$ cat src/rtl/sipo_rx_ctrl.sv
// Start/stop framed serial-to-parallel receiver with a one-word valid/ready output buffer.
// Define SIPO_RX_CTRL_PARITY_EN to add an even-parity bit after the data and a parity_err pulse.
module sipo_rx_ctrl #(
  parameter int WIDTH = 4
) (
  input  logic             clk,
  input  logic             rst_n,
  input  logic             bit_en,
  input  logic             sdata,
  output logic [WIDTH-1:0] out_data,
  output logic             out_valid,
  input  logic             out_ready,
  output logic             busy,
  output logic             frame_err,
`ifdef SIPO_RX_CTRL_PARITY_EN
  output logic             parity_err,
`endif
  output logic             overrun
);

  localparam int CW = $clog2(WIDTH + 1);

  typedef enum logic [1:0] {
    IDLE   = 2'd0,
    SHIFT  = 2'd1,
    STOP   = 2'd2
`ifdef SIPO_RX_CTRL_PARITY_EN
    ,
    PARITY = 2'd3
`endif
  } state_t;

  state_t           state_q;
  logic [CW-1:0]    cnt_q;
  logic [WIDTH-1:0] shift_q;
  logic [WIDTH-1:0] out_data_q;
  logic             out_valid_q;
  logic             frame_err_q;
  logic             overrun_q;
`ifdef SIPO_RX_CTRL_PARITY_EN
  logic             par_bad_q;
  logic             parity_err_q;
`endif

  // NOTE: every register below, including the shift register and output word,
  // is in the async reset so a mid-frame reset leaves no stale data behind.
  always_ff @(posedge clk or negedge rst_n) begin
    if (!rst_n) begin
      state_q      <= IDLE;
      cnt_q        <= '0;
      shift_q      <= '0;
      out_data_q   <= '0;
      out_valid_q  <= 1'b0;
      frame_err_q  <= 1'b0;
      overrun_q    <= 1'b0;
`ifdef SIPO_RX_CTRL_PARITY_EN
      par_bad_q    <= 1'b0;
      parity_err_q <= 1'b0;
`endif
    end else begin
      // NOTE: pulses default low each cycle; later non-blocking writes in this
      // block override these defaults, so a pulse lasts exactly one clock.
      frame_err_q <= 1'b0;
      overrun_q   <= 1'b0;
`ifdef SIPO_RX_CTRL_PARITY_EN
      parity_err_q <= 1'b0;
`endif
      if (out_valid_q && out_ready) out_valid_q <= 1'b0;

      if (bit_en) begin
        case (state_q)
          IDLE: begin
            if (!sdata) begin
              cnt_q   <= '0;
              state_q <= SHIFT;
            end
          end
          SHIFT: begin
            shift_q <= {shift_q[WIDTH-2:0], sdata};
            cnt_q   <= cnt_q + 1'b1;
            if (cnt_q == CW'(WIDTH - 1)) begin
`ifdef SIPO_RX_CTRL_PARITY_EN
              state_q <= PARITY;
`else
              state_q <= STOP;
`endif
            end
          end
`ifdef SIPO_RX_CTRL_PARITY_EN
          PARITY: begin
            // Even parity: data bits XOR parity bit must be 0.
            par_bad_q <= (^shift_q) ^ sdata;
            state_q   <= STOP;
          end
`endif
          STOP: begin
            state_q <= IDLE;
            if (!sdata) begin
              frame_err_q <= 1'b1;
`ifdef SIPO_RX_CTRL_PARITY_EN
            end else if (par_bad_q) begin
              parity_err_q <= 1'b1;
`endif
            end else if (!out_valid_q || out_ready) begin
              out_data_q  <= shift_q;
              out_valid_q <= 1'b1;
            end else begin
              overrun_q <= 1'b1;
            end
          end
          default: state_q <= IDLE;
        endcase
      end
    end
  end

  assign out_data  = out_data_q;
  assign out_valid = out_valid_q;
  assign busy      = (state_q != IDLE);
  assign frame_err = frame_err_q;
  assign overrun   = overrun_q;
`ifdef SIPO_RX_CTRL_PARITY_EN
  assign parity_err = parity_err_q;
`endif

endmodule

$ cat config.mk
export PLATFORM = asap7
export DESIGN_NAME = sipo_rx_ctrl
export DESIGN_NICKNAME = d
export VERILOG_FILES = /design/src/rtl/sipo_rx_ctrl.sv
export SDC_FILE = /design/constraint.sdc
export NUM_CORES = 1
export LEC_CHECK = 0
export BUFFER_PORTS_ARGS = -buffer_cell BUFx3_ASAP7_75t_R
export CAP_MARGIN = 5
export CORE_MARGIN = 1.5
export CORE_UTILIZATION = 50
export CORNER = BC
export CTS_CLUSTER_SIZE = 28
export DETAILED_ROUTE_END_ITERATION = 6
export GPL_ROUTABILITY_DRIVEN = 0
export PLACE_DENSITY_LB_ADDON = 0.05
export SKIP_LAST_GASP = 1
export SYNTH_ARGS = -nofsm -noshare
export SYNTH_HDL_FRONTEND = slang
export SYNTH_SLANG_ARGS = --single-unit
$ cat constraint.sdc
# times in ps, capacitances in fF
create_clock -name clk -period 145 [get_ports clk]
set_input_delay 7.25 -clock clk [delete_from_list [all_inputs] [get_ports clk]]
set_output_delay 7.25 -clock clk [all_outputs]
set_load 2 [all_outputs]
==> impl_metrics.json, run 1 <==
{
  "first_pass_iters": 2,
  "overflow": 0,
  "yosysSeqAreaShare": 0.5142,
  "worstRegToRegCells": 4,
  "finalCriticalPeriod_ps": 146.6,
  "min_to": "frame_err",
  "violations": "setup timing",
  "maxCapViolCount": 0,
  "tightest_slew_ps": 49.66,
  "crit_chain": "BUFx6f > NAND2x1 > OR4x2 > AOI21x1",
  "synth_cell_types": 25,
  "m2Wirelength_um": 77,
  "max_stage_delay_ps": 53,
  "report.final.slew_viol_count": 0,
  "hold_depth": 4,
  "chipHeight_um": 7.856,
  "insertion_delay_ps": 32,
  "synth_warnings": 1,
  "final.setup.worst_slack_ps": -1.637,
  "insertedDiodeCount": 0,
  "ir_worst_vdd_mv": 13.27,
  "layout_common_cells": "DFFASRHQNx1 (16), TIEHIx1 (16), BUFx3 (16)",
  "grt_setup_unrepaired": "yes",
  "vias": 847,
  "critical-path-slowest-cell": "DFFASRHQNx1",
  "ys_seq_elements": 16,
  "syn_inst": 78,
  "wl_um": 212,
  "syn_area_per_cell_um2": 0.1512,
  "rows": 17,
  "holdCritPathClass": "primary input to register",
  "areaGrowthSynthToFinish_pct": 31.65,
  "worst-endpoint-required_ps": 165,
  "grt_max_degree": 17,
  "hold_start": "sdata",
  "drc": 0,
  "nFillCells": 135,
  "crit_arrival_ps": 166,
  "grt_pass1_wl_um": 352,
  "hpwl_um": 156.3,
  "tns_ps": -5.066,
  "fmax_mhz": 6820,
  "cp_top_family": "flip-flops",
  "route.m3.wl_um": 109,
  "p_per_area_nw_per_um2": 46510,
  "status": "finished with violations",
  "start_kind": "register",
  "fp.dieArea_um2": 61.72,
  "grt_pass1_vias": 782,
  "reg2reg_slack_ps": -2,
  "die_w_um": 7.856,
  "cts_buffer_depth": 2,
  "clock_skew_ps": 2.106,
  "cts_sinks": 16,
  "start_util": 0.5347,
  "cts-htree-levels": 1,
  "setup_viol": 4,
  "drtAntennaViolNets": 0,
  "path_max_fanout": 5,
  "portBuffers": 12,
  "via_per_inst": 5.572,
  "cp-end-kind": "register",
  "drt_iter0_drc": 24,
  "reg2reg_from": "state_q[0]",
  "hold_ws_ps": 4.987,
  "hold_viol_final": 0,
  "clockRootBuffer": "BUFx2",
  "drive_gt1_frac": 0.3814,
  "cts_made_buffers": 3,
  "fin_crit_sh": 1.011,
  "cts_tree": "done",
  "m4_length_um": 18,
  "crit_type": "register to register",
  "grt.total_usage": 0.04605,
  "synth.cell_area_um2": 11.80,
  "p_leak_nw": 8.584,
  "path_buf_inv": 1,
  "clk_pin_slew_ps": 20,
  "boundaryPins": 13,
  "final_nets": 124,
  "core_um2": 22.06,
  "r2r_end": "out_data[3]",
  "post_drt_wl_per_cell_um": 1.395,
  "relSlewSlack": 0.8448
}
[power breakdown]
part / switching [mW] / internal (mW)
registers: 0.0626 / 0.238
logic: 0.145 / 0.164
clock network: 0.0536 / 0.0589
total: 0.262 / 0.461
[routing by layer]
layer | global-route usage | up-vias | share of wire
M1 | - | 330 | -
M2 | 0.1026 | 475 | 0.36
M3 | 0.09006 | 34 | 0.51
M4 | 0.01514 | 8 | 0.085
M5 | 0.01749 | 0 | 0.028
M6 | 0 | 0 | 0
M7 | 0 | - | 0
[synthesized netlist by cell type (all sizes together)]
cell type | n | share of area
NAND2 | 3 | 0.027
AO21 | 2 | 0.015
INV | 14 | 0.052
AND5 | 5 | 0.049
AOI21 | 7 | 0.069
AND4 | 2 | 0.019
OR4 | 2 | 0.019
AO32 | 1 | 0.0099
OAI21 | 2 | 0.020
OR3 | 4 | 0.037
NAND3 | 1 | 0.014
OA21 | 5 | 0.043
DFFASRHQN | 16 | 0.51
AND2 | 4 | 0.030
AND3 | 1 | 0.0074
TIEHI | 1 | 0.0037
BUF | 3 | 0.032
OR2 | 2 | 0.015
NOR2 | 2 | 0.015
OR5 | 1 | 0.0099
[how the worst max path moves through the flow]
stage | startpoint | end | cells after the start
after detailed placement | state_q[1] | out_data[3] | 3
after global routing | state_q[0] | out_data[3] | 4
after global placement | state_q[0] | cnt_q[0] | 3
after CTS | state_q[0] | cnt_q[0] | 3
after floorplan | state_q[0] | out_data[0] | 4
final | state_q[0] | out_data[3] | 4
[logic make-up (layout without fill, tap and decap cells)]
kind of cell,Yosys count,in the layout,share of synthesized area
other,1,16,0.003708
AND/OR/NAND/NOR,27,27,0.2410
buffers and inverters,17,42,0.08405
flip-flops,16,16,0.5142
AO/OA/AOI/OAI,17,17,0.1570
[cell type report]
class / count / area, um^2 / share of cell area
Tie cell: 16 / 0.6998 / 0.04507
Clock buffer: 4 / 0.3937 / 0.02535
Multi-Input combinational cell: 44 / 4.695 / 0.3023
Inverter: 14 / 0.6269 / 0.04038
Sequential cell: 16 / 6.065 / 0.3906
Timing Repair Buffer: 24 / 2.056 / 0.1324
Tap cell: 34 / 0.9914 / 0.06385
[registers in the layout, summed over array words and instances (netlist names)]
| register | count |
|---|---|
| cnt_q | 3 |
| frame_err | 1 |
| out_data | 4 |
| out_valid | 1 |
| overrun | 1 |
| shift_q | 4 |
| state_q | 2 |
[stage by stage]
stage	power, mW	util	area (um^2)	std cells	setup WS [ps]
after floorplan	0.5359	-	12.45	93	11.47
after global placement	0.5848	0.6517	14.38	139	4.175
after detailed placement	0.5880	0.6517	14.38	139	3.016
after CTS	0.7052	0.6933	15.29	150	0.7421
after global routing	0.7477	0.7039	15.53	152	-2.985
final	0.7222	0.7039	15.53	152	-1.637
[worst reg2reg max path, delay by kind of cell (launching register included)]
family | cells | stage delay [ps]
flip-flops | 1 | 53
AND/OR/NAND/NOR | 2 | 49
buffers and inverters | 1 | 20
AO/OA/AOI/OAI | 1 | 12
[what timing repair did]
item	CTS	global route
pin swaps	0	1
resized for setup	0	1
hold buffers	6	1
setup buffers	1	1
endpoints found under the hold margin	20	12
endpoints found under the setup margin	1	3
Note: power is estimated with default switching activity, not from simulation.
==> inputs of run 2 (changes only) <==
--- a/config.mk
+++ b/config.mk
@@ -5,11 +5,13 @@
 export SDC_FILE = /design/constraint.sdc
 export NUM_CORES = 1
 export LEC_CHECK = 0
+export ABC_AREA = 1
 export BUFFER_PORTS_ARGS = -buffer_cell BUFx3_ASAP7_75t_R
 export CAP_MARGIN = 5
 export CORE_MARGIN = 1.5
 export CORE_UTILIZATION = 50
 export CORNER = BC
+export CTS_CLUSTER_DIAMETER = 5
 export CTS_CLUSTER_SIZE = 28
 export DETAILED_ROUTE_END_ITERATION = 6
 export GPL_ROUTABILITY_DRIVEN = 0
==> run 2 against run 1 <==
Effect of this change: the flow now finishes without violations; critical endpoint is now cnt_q[1]; highest routed layer unchanged; design area increased by 11%; power increased by 11%; clock skew increased by 0.086 ps.
==> impl_metrics.json, run 2 <==
{
  "status": "finished clean",
  "hold_viol_final": 0,
  "yosys_most_used_dff": "DFFASRHQNx1",
  "cts-htree-levels": 1,
  "insertion_delay_ps": 33,
  "place_area_um2": 16.18,
  "cts_sinks": 16,
  "cp-end-kind": "register",
  "start_util": 0.5304,
  "worstRegToRegCells": 5,
  "path_max_fanout": 5,
  "fin_crit_sh": 0.9745,
  "chipHeight_um": 8.142,
  "start_kind": "register",
  "p_per_area_nw_per_um2": 46350,
  "first_pass_iters": 2,
  "reg2reg_slack_ps": 4,
  "hold_start": "out_ready",
  "finalCriticalPeriod_ps": 141.3,
  "areaGrowthSynthToFinish_pct": 30.65,
  "synth_cell_types": 20,
  "maxCapViolCount": 0,
  "synth_top_area_cell": "DFFASRHQNx1",
  "clk_pin_slew_ps": 21,
  "drt_iter0_drc": 12,
  "yosys.area_share.simple": 0.3109,
  "worst-endpoint-required_ps": 167,
  "boundaryPins": 13,
  "synthAdderAreaFrac": 0,
  "rows": 18,
  "synth_xor_area_frac": 0.01213,
  "insertedDiodeCount": 0,
  "vias": 832,
  "portBuffers": 12,
  "dp.cells": 156,
  "cts_buffer_depth": 2,
  "final.setup.worst_slack_ps": 3.700,
  "min_to": "overrun",
  "p_leak_nw": 8.293,
  "holdCritPathClass": "primary input to register",
  "tightest_slew_ps": 56.48,
  "nFillCells": 125,
  "hpwl_um": 148.4,
  "crit_arrival_ps": 163,
  "ir_worst_vdd_mv": 19.29,
  "drc": 0,
  "grt_pass1_vias": 755,
  "instances_no_fill": 167,
  "layout_common_cells": "DFFASRHQNx1 (16), TIEHIx1 (16), BUFx3 (15)",
  "via_per_inst": 4.982,
  "overflow": 0,
  "drive_gt1_frac": 0.3282,
  "synth_warnings": 1,
  "die_w_um": 8.142,
  "synth_top_area_share": 0.4587,
  "clock_skew_ps": 2.193,
  "ys_top_cells_by_area": "DFFASRHQNx1 (46%), NAND2x1 (9.9%), OAI21x1 (7.1%)",
  "r2r_end": "cnt_q[1]",
  "report.final.slew_viol_count": 0,
  "power.internal_uw": 465.5,
  "yosysMostFrequentCell": "DFFASRHQNx1",
  "final_area_um2": 17.28,
  "swShare": 0.4188,
  "setup_viol": 0,
  "final_nets": 137,
  "synth.cell_area_um2": 13.22,
  "pwr-share-seq": 0.322,
  "pre_cts_ws_ps": -3.430,
  "ys_seq_elements": 16,
  "power_switching_uw": 335.4,
  "fmax_mhz": 7077,
  "synth_comb_area_leader": "simple AND/OR/NAND/NOR gates",
  "clockRootBuffer": "BUFx2",
  "grt_pass1_wl_um": 340,
  "crit_type": "register to register",
  "cts_made_buffers": 3,
  "syn_area_per_cell_um2": 0.1469,
  "yosysSeqAreaShare": 0.4587,
  "grt_max_degree": 17,
  "synth_compound_area_frac": 0.1301,
  "clkPwrFrac": 0.141,
  "p_comb_frac": 0.537,
  "grt_setup_unrepaired": "no",
  "relSlewSlack": 0.8235,
  "wl_um": 200,
  "drtAntennaViolNets": 0,
  "post_drt_wl_per_cell_um": 1.198,
  "synthTopCellsByCount": "DFFASRHQNx1 (16), NAND2x1 (15), INVx1 (13), NOR2x1 (8), OAI21x1 (8)",
  "power.total_uw": 800.8,
  "syn_inst": 90,
  "reg2reg_from": "state_q[1]",
  "fp.dieArea_um2": 66.29,
  "grt.total_usage": 0.04024,
  "synthArstFlopShare": 1.000,
  "hold_depth": 4,
  "core_um2": 24.93,
  "cts_tree": "done"
}
run 2: changes by cell type after synthesis, moves of 3 or more:
cell	change
NAND3x1	+3
AND5x1	-5
NOR2x1	+6
NAND2x2	+3
OAI21x1	+6
NAND2x1	+13
AOI21x1	-6
OA21x2	-5
run 2: area by class of cell:
cell class / instances / area (um^2) / share of cell area
tap: 36 / 1.050 / 0.06076
multi-input combinational: 54 / 6.051 / 0.3502
sequential: 16 / 6.065 / 0.3511
timing repair buffer: 24 / 2.187 / 0.1266
clock buffer: 4 / 0.3937 / 0.02278
tie: 16 / 0.6998 / 0.04051
inverter: 17 / 0.8311 / 0.04810
run 2: worst max-delay path by stage:
stage | slack, ps | startpoint | depth (start not counted) | end
5_1_grt | 0.05 | state_q[0] | 4 | cnt_q[1]
2_1_floorplan | 9 | state_q[0] | 4 | cnt_q[1]
6_report | 4 | state_q[1] | 5 | cnt_q[1]
3_5_place_dp | -3 | state_q[0] | 3 | cnt_q[1]
3_3_place_gp | -0.04 | state_q[0] | 5 | out_data[1]
4_1_cts | 0.7 | state_q[0] | 4 | busy
run 2: kinds of logic (layout without fill, tap and decap cells):
logic type             count (synthesis)  in the layout
other                                  1             16
buffers and inverters                 19             45
XOR/XNOR                               1              1
flip-flops                            16             16
AND/OR/NAND/NOR                       38             38
AO/OA/AOI/OAI                         15             15
run 2: worst max-delay path: stages, from the launching register on:
cell         delay [ps]
DFFASRHQNx1          46
BUFx6f               20
INVx3                 9
AOI211x1             18
OR2x2                29
NAND2x2               7
run 2: timing repair:
action,in CTS,in global routing
gates cloned,0,0
gates resized for setup,0,3
setup buffers,1,0
setup endpoints to repair,12,1
hold buffers,6,0
hold endpoints to repair,24,0
run 2: power groups by stage:
stage | Clock (mW) | Sequential (mW) | Combinational (mW)
after global routing | 0.121 | 0.261 | 0.449
after detailed placement | 0 | 0.273 | 0.386
final | 0.113 | 0.258 | 0.430
after global placement | 0 | 0.272 | 0.385
after CTS | 0.115 | 0.258 | 0.418
after floorplan | 0 | 0.259 | 0.324
run 2: through the flow:
step	util	TNS [ps]	hold slack (ps)
after floorplan	-	0	-9.654
after global placement	0.6491	-0.04279	10.87
after detailed placement	0.6491	-6.945	10.95
after CTS	0.6883	0	2.600
after global routing	0.6930	0	2.405
final	0.6930	0	2.911
run 2: metal layers:
layer,global-route usage,wire length [um],up-vias
M7,0,0,-
M6,0,0,0
M5,0.02232,9,0
M4,0.01281,15,13
M3,0.07272,96,40
M2,0.09041,79,441
M1,-,-,338
==> inputs of run 3 (changes only) <==
--- a/config.mk
+++ b/config.mk
@@ -15,6 +15,7 @@
 export CTS_CLUSTER_SIZE = 28
 export DETAILED_ROUTE_END_ITERATION = 6
 export GPL_ROUTABILITY_DRIVEN = 0
+export HOLD_SLACK_MARGIN = 10.0
 export PLACE_DENSITY_LB_ADDON = 0.05
 export SKIP_LAST_GASP = 1
 export SYNTH_ARGS = -nofsm -noshare
==> constraint.sdc (replaced) <==
# times in ps, capacitances in fF
create_clock -name clk -period 140 [get_ports clk]
set_input_delay 7 -clock clk [delete_from_list [all_inputs] [get_ports clk]]
set_output_delay 7 -clock clk [all_outputs]
set_load 2 [all_outputs]
==> run 3 against run 2 <==
Effect of this change: combinational power increased by 8.1%; first-iteration DRC count fell by 42%; non-clock buffer count grew 7; hold slack improved by 7.7 ps; sequential power rose by 2%; critical endpoint unchanged.
==> impl_metrics.json, run 3 (synthesized netlist as in run 2, its figures left out) <==
{
  "status": "finished clean",
  "post_drt_wl_per_cell_um": 1.224,
  "grt_max_degree": 17,
  "final_area_um2": 17.74,
  "cts_made_buffers": 3,
  "drive_gt1_frac": 0.3551,
  "grt_setup_unrepaired": "yes",
  "crit_arrival_ps": 159,
  "hpwl_um": 158.4,
  "hold_viol_final": 0,
  "regArea_um2": 6.065,
  "drtAntennaViolNets": 0,
  "fmax_mhz": 7151,
  "insertedDiodeCount": 0,
  "ir_worst_vdd_mv": 14.34,
  "crit_type": "register to register",
  "grt.total_usage": 0.04218,
  "finish.utilization": 0.7117,
  "path_max_fanout": 5,
  "die_w_um": 8.142,
  "clockRootBuffer": "BUFx2",
  "max_stage_delay_ps": 45,
  "report.final.slew_viol_count": 0,
  "final_nets": 144,
  "overflow": 0,
  "critical-path-slowest-cell": "DFFASRHQNx1",
  "start_kind": "register",
  "place_area_um2": 16.33,
  "grt_pass1_vias": 837,
  "cts_tree": "done",
  "worst-endpoint-required_ps": 159,
  "cp-end-kind": "register",
  "first_pass_iters": 2,
  "rows": 18,
  "cts_buffer_depth": 2,
  "crit_chain": "BUFx6f > AOI211x1 > OR2x2 > NAND2x2",
  "clk_pin_slew_ps": 21,
  "tns_ps": 0,
  "wl_um": 213,
  "chipHeight_um": 8.142,
  "insertion_delay_ps": 32,
  "start_util": 0.5304,
  "setup_viol": 0,
  "ctsResizeCount": 0,
  "relSlewSlack": 0.8250,
  "nFillCells": 135,
  "multiInputGateArea_um2": 5.992,
  "maxCapViolCount": 0,
  "core_um2": 24.93,
  "p_leak_nw": 8.736,
  "vias": 874,
  "mostFrequentLayoutCell": "BUFx3",
  "fin_crit_sh": 0.9988,
  "hold_ws_ps": 10.63,
  "tightest_slew_ps": 56.00,
  "final.setup.worst_slack_ps": 0.1680,
  "grt_pass1_wl_um": 367,
  "boundaryPins": 13,
  "cts_sinks": 16,
  "portBuffers": 12,
  "layout_common_cells": "BUFx3 (21), DFFASRHQNx1 (16), TIEHIx1 (16)",
  "cts-htree-levels": 1,
  "drc": 0,
  "via_per_inst": 5.023,
  "holdCritPathClass": "primary input to register",
  "finalCriticalPeriod_ps": 139.8,
  "p_per_area_nw_per_um2": 47600,
  "fp.dieArea_um2": 66.29,
  "pre_cts_ws_ps": 0.2396,
  "clock_skew_ps": 2.050,
  "areaGrowthSynthToFinish_pct": 34.18,
  "drt_iter0_drc": 7
}
## run 3: changes by cell type in the layout (fill, tap and decap cells not counted)
cell     before  now
BUFx3        15   21
BUFx2         9   11
BUFx6f        3    2
NAND2x1      14   15
NAND2x2       5    4
## run 3: final cells by class
class,instances,share of cell area
Timing Repair Buffer,31,0.1528
Inverter,17,0.04684
Clock buffer,4,0.02219
Sequential cell,16,0.3418
Tap cell,36,0.05916
Multi-Input combinational cell,54,0.3377
Tie cell,16,0.03944
## run 3: critical path: cells and delay by family (launching register included)
kind	cells	cell delay, ps
DFF	1	45
and+or+nand+nor	2	34
AOI/OAI and AO/OA	1	30
buffers and inverters	1	17
## run 3: routing by layer
layer  GRT usage  routed length, um
M7             0                  0
M6             0                  0
M5       0.01798                 11
M4       0.01464                 20
M3       0.08291                103
M2       0.09066                 77
## run 3: worst paths after layout
check | start | to | slack [ps] | cells after the start
hold reg to reg | out_data[0] | out_data[0] | 45 | 3
hold / removal | out_ready | out_valid | 11 | 5
min in group asynchronous | rst_n | state_q[0] | 11 | 4
setup / recovery | state_q[0] | cnt_q[1] | 0.2 | 4
setup reg to reg | state_q[0] | cnt_q[1] | 0.2 | 4
max in group asynchronous | rst_n | shift_q[0] | 116 | 4
## run 3: power breakdown
| part | switching (mW) | internal [mW] | leakage (nW) |
|---|---|---|---|
| Sequential | 0.0367 | 0.227 | 1.71 |
| Clock | 0.0552 | 0.0610 | 0.283 |
| Combinational | 0.258 | 0.207 | 6.74 |
## run 3: repair_timing
action | 4_1_cts | 5_1_grt
endpoints found under the setup margin | 1 | 10
pin swaps | 1 | 11
endpoints found under the hold margin | 27 | 0
hold buffers | 8 | 0
setup buffers | 1 | 4
## run 3: stage by stage
step                power, mW  std cells
CTS                    0.8247        170
finish                 0.8446        174
global placement       0.6940        157
global route           0.8760        174
floorplan              0.6041        105
detailed placement     0.6976        157
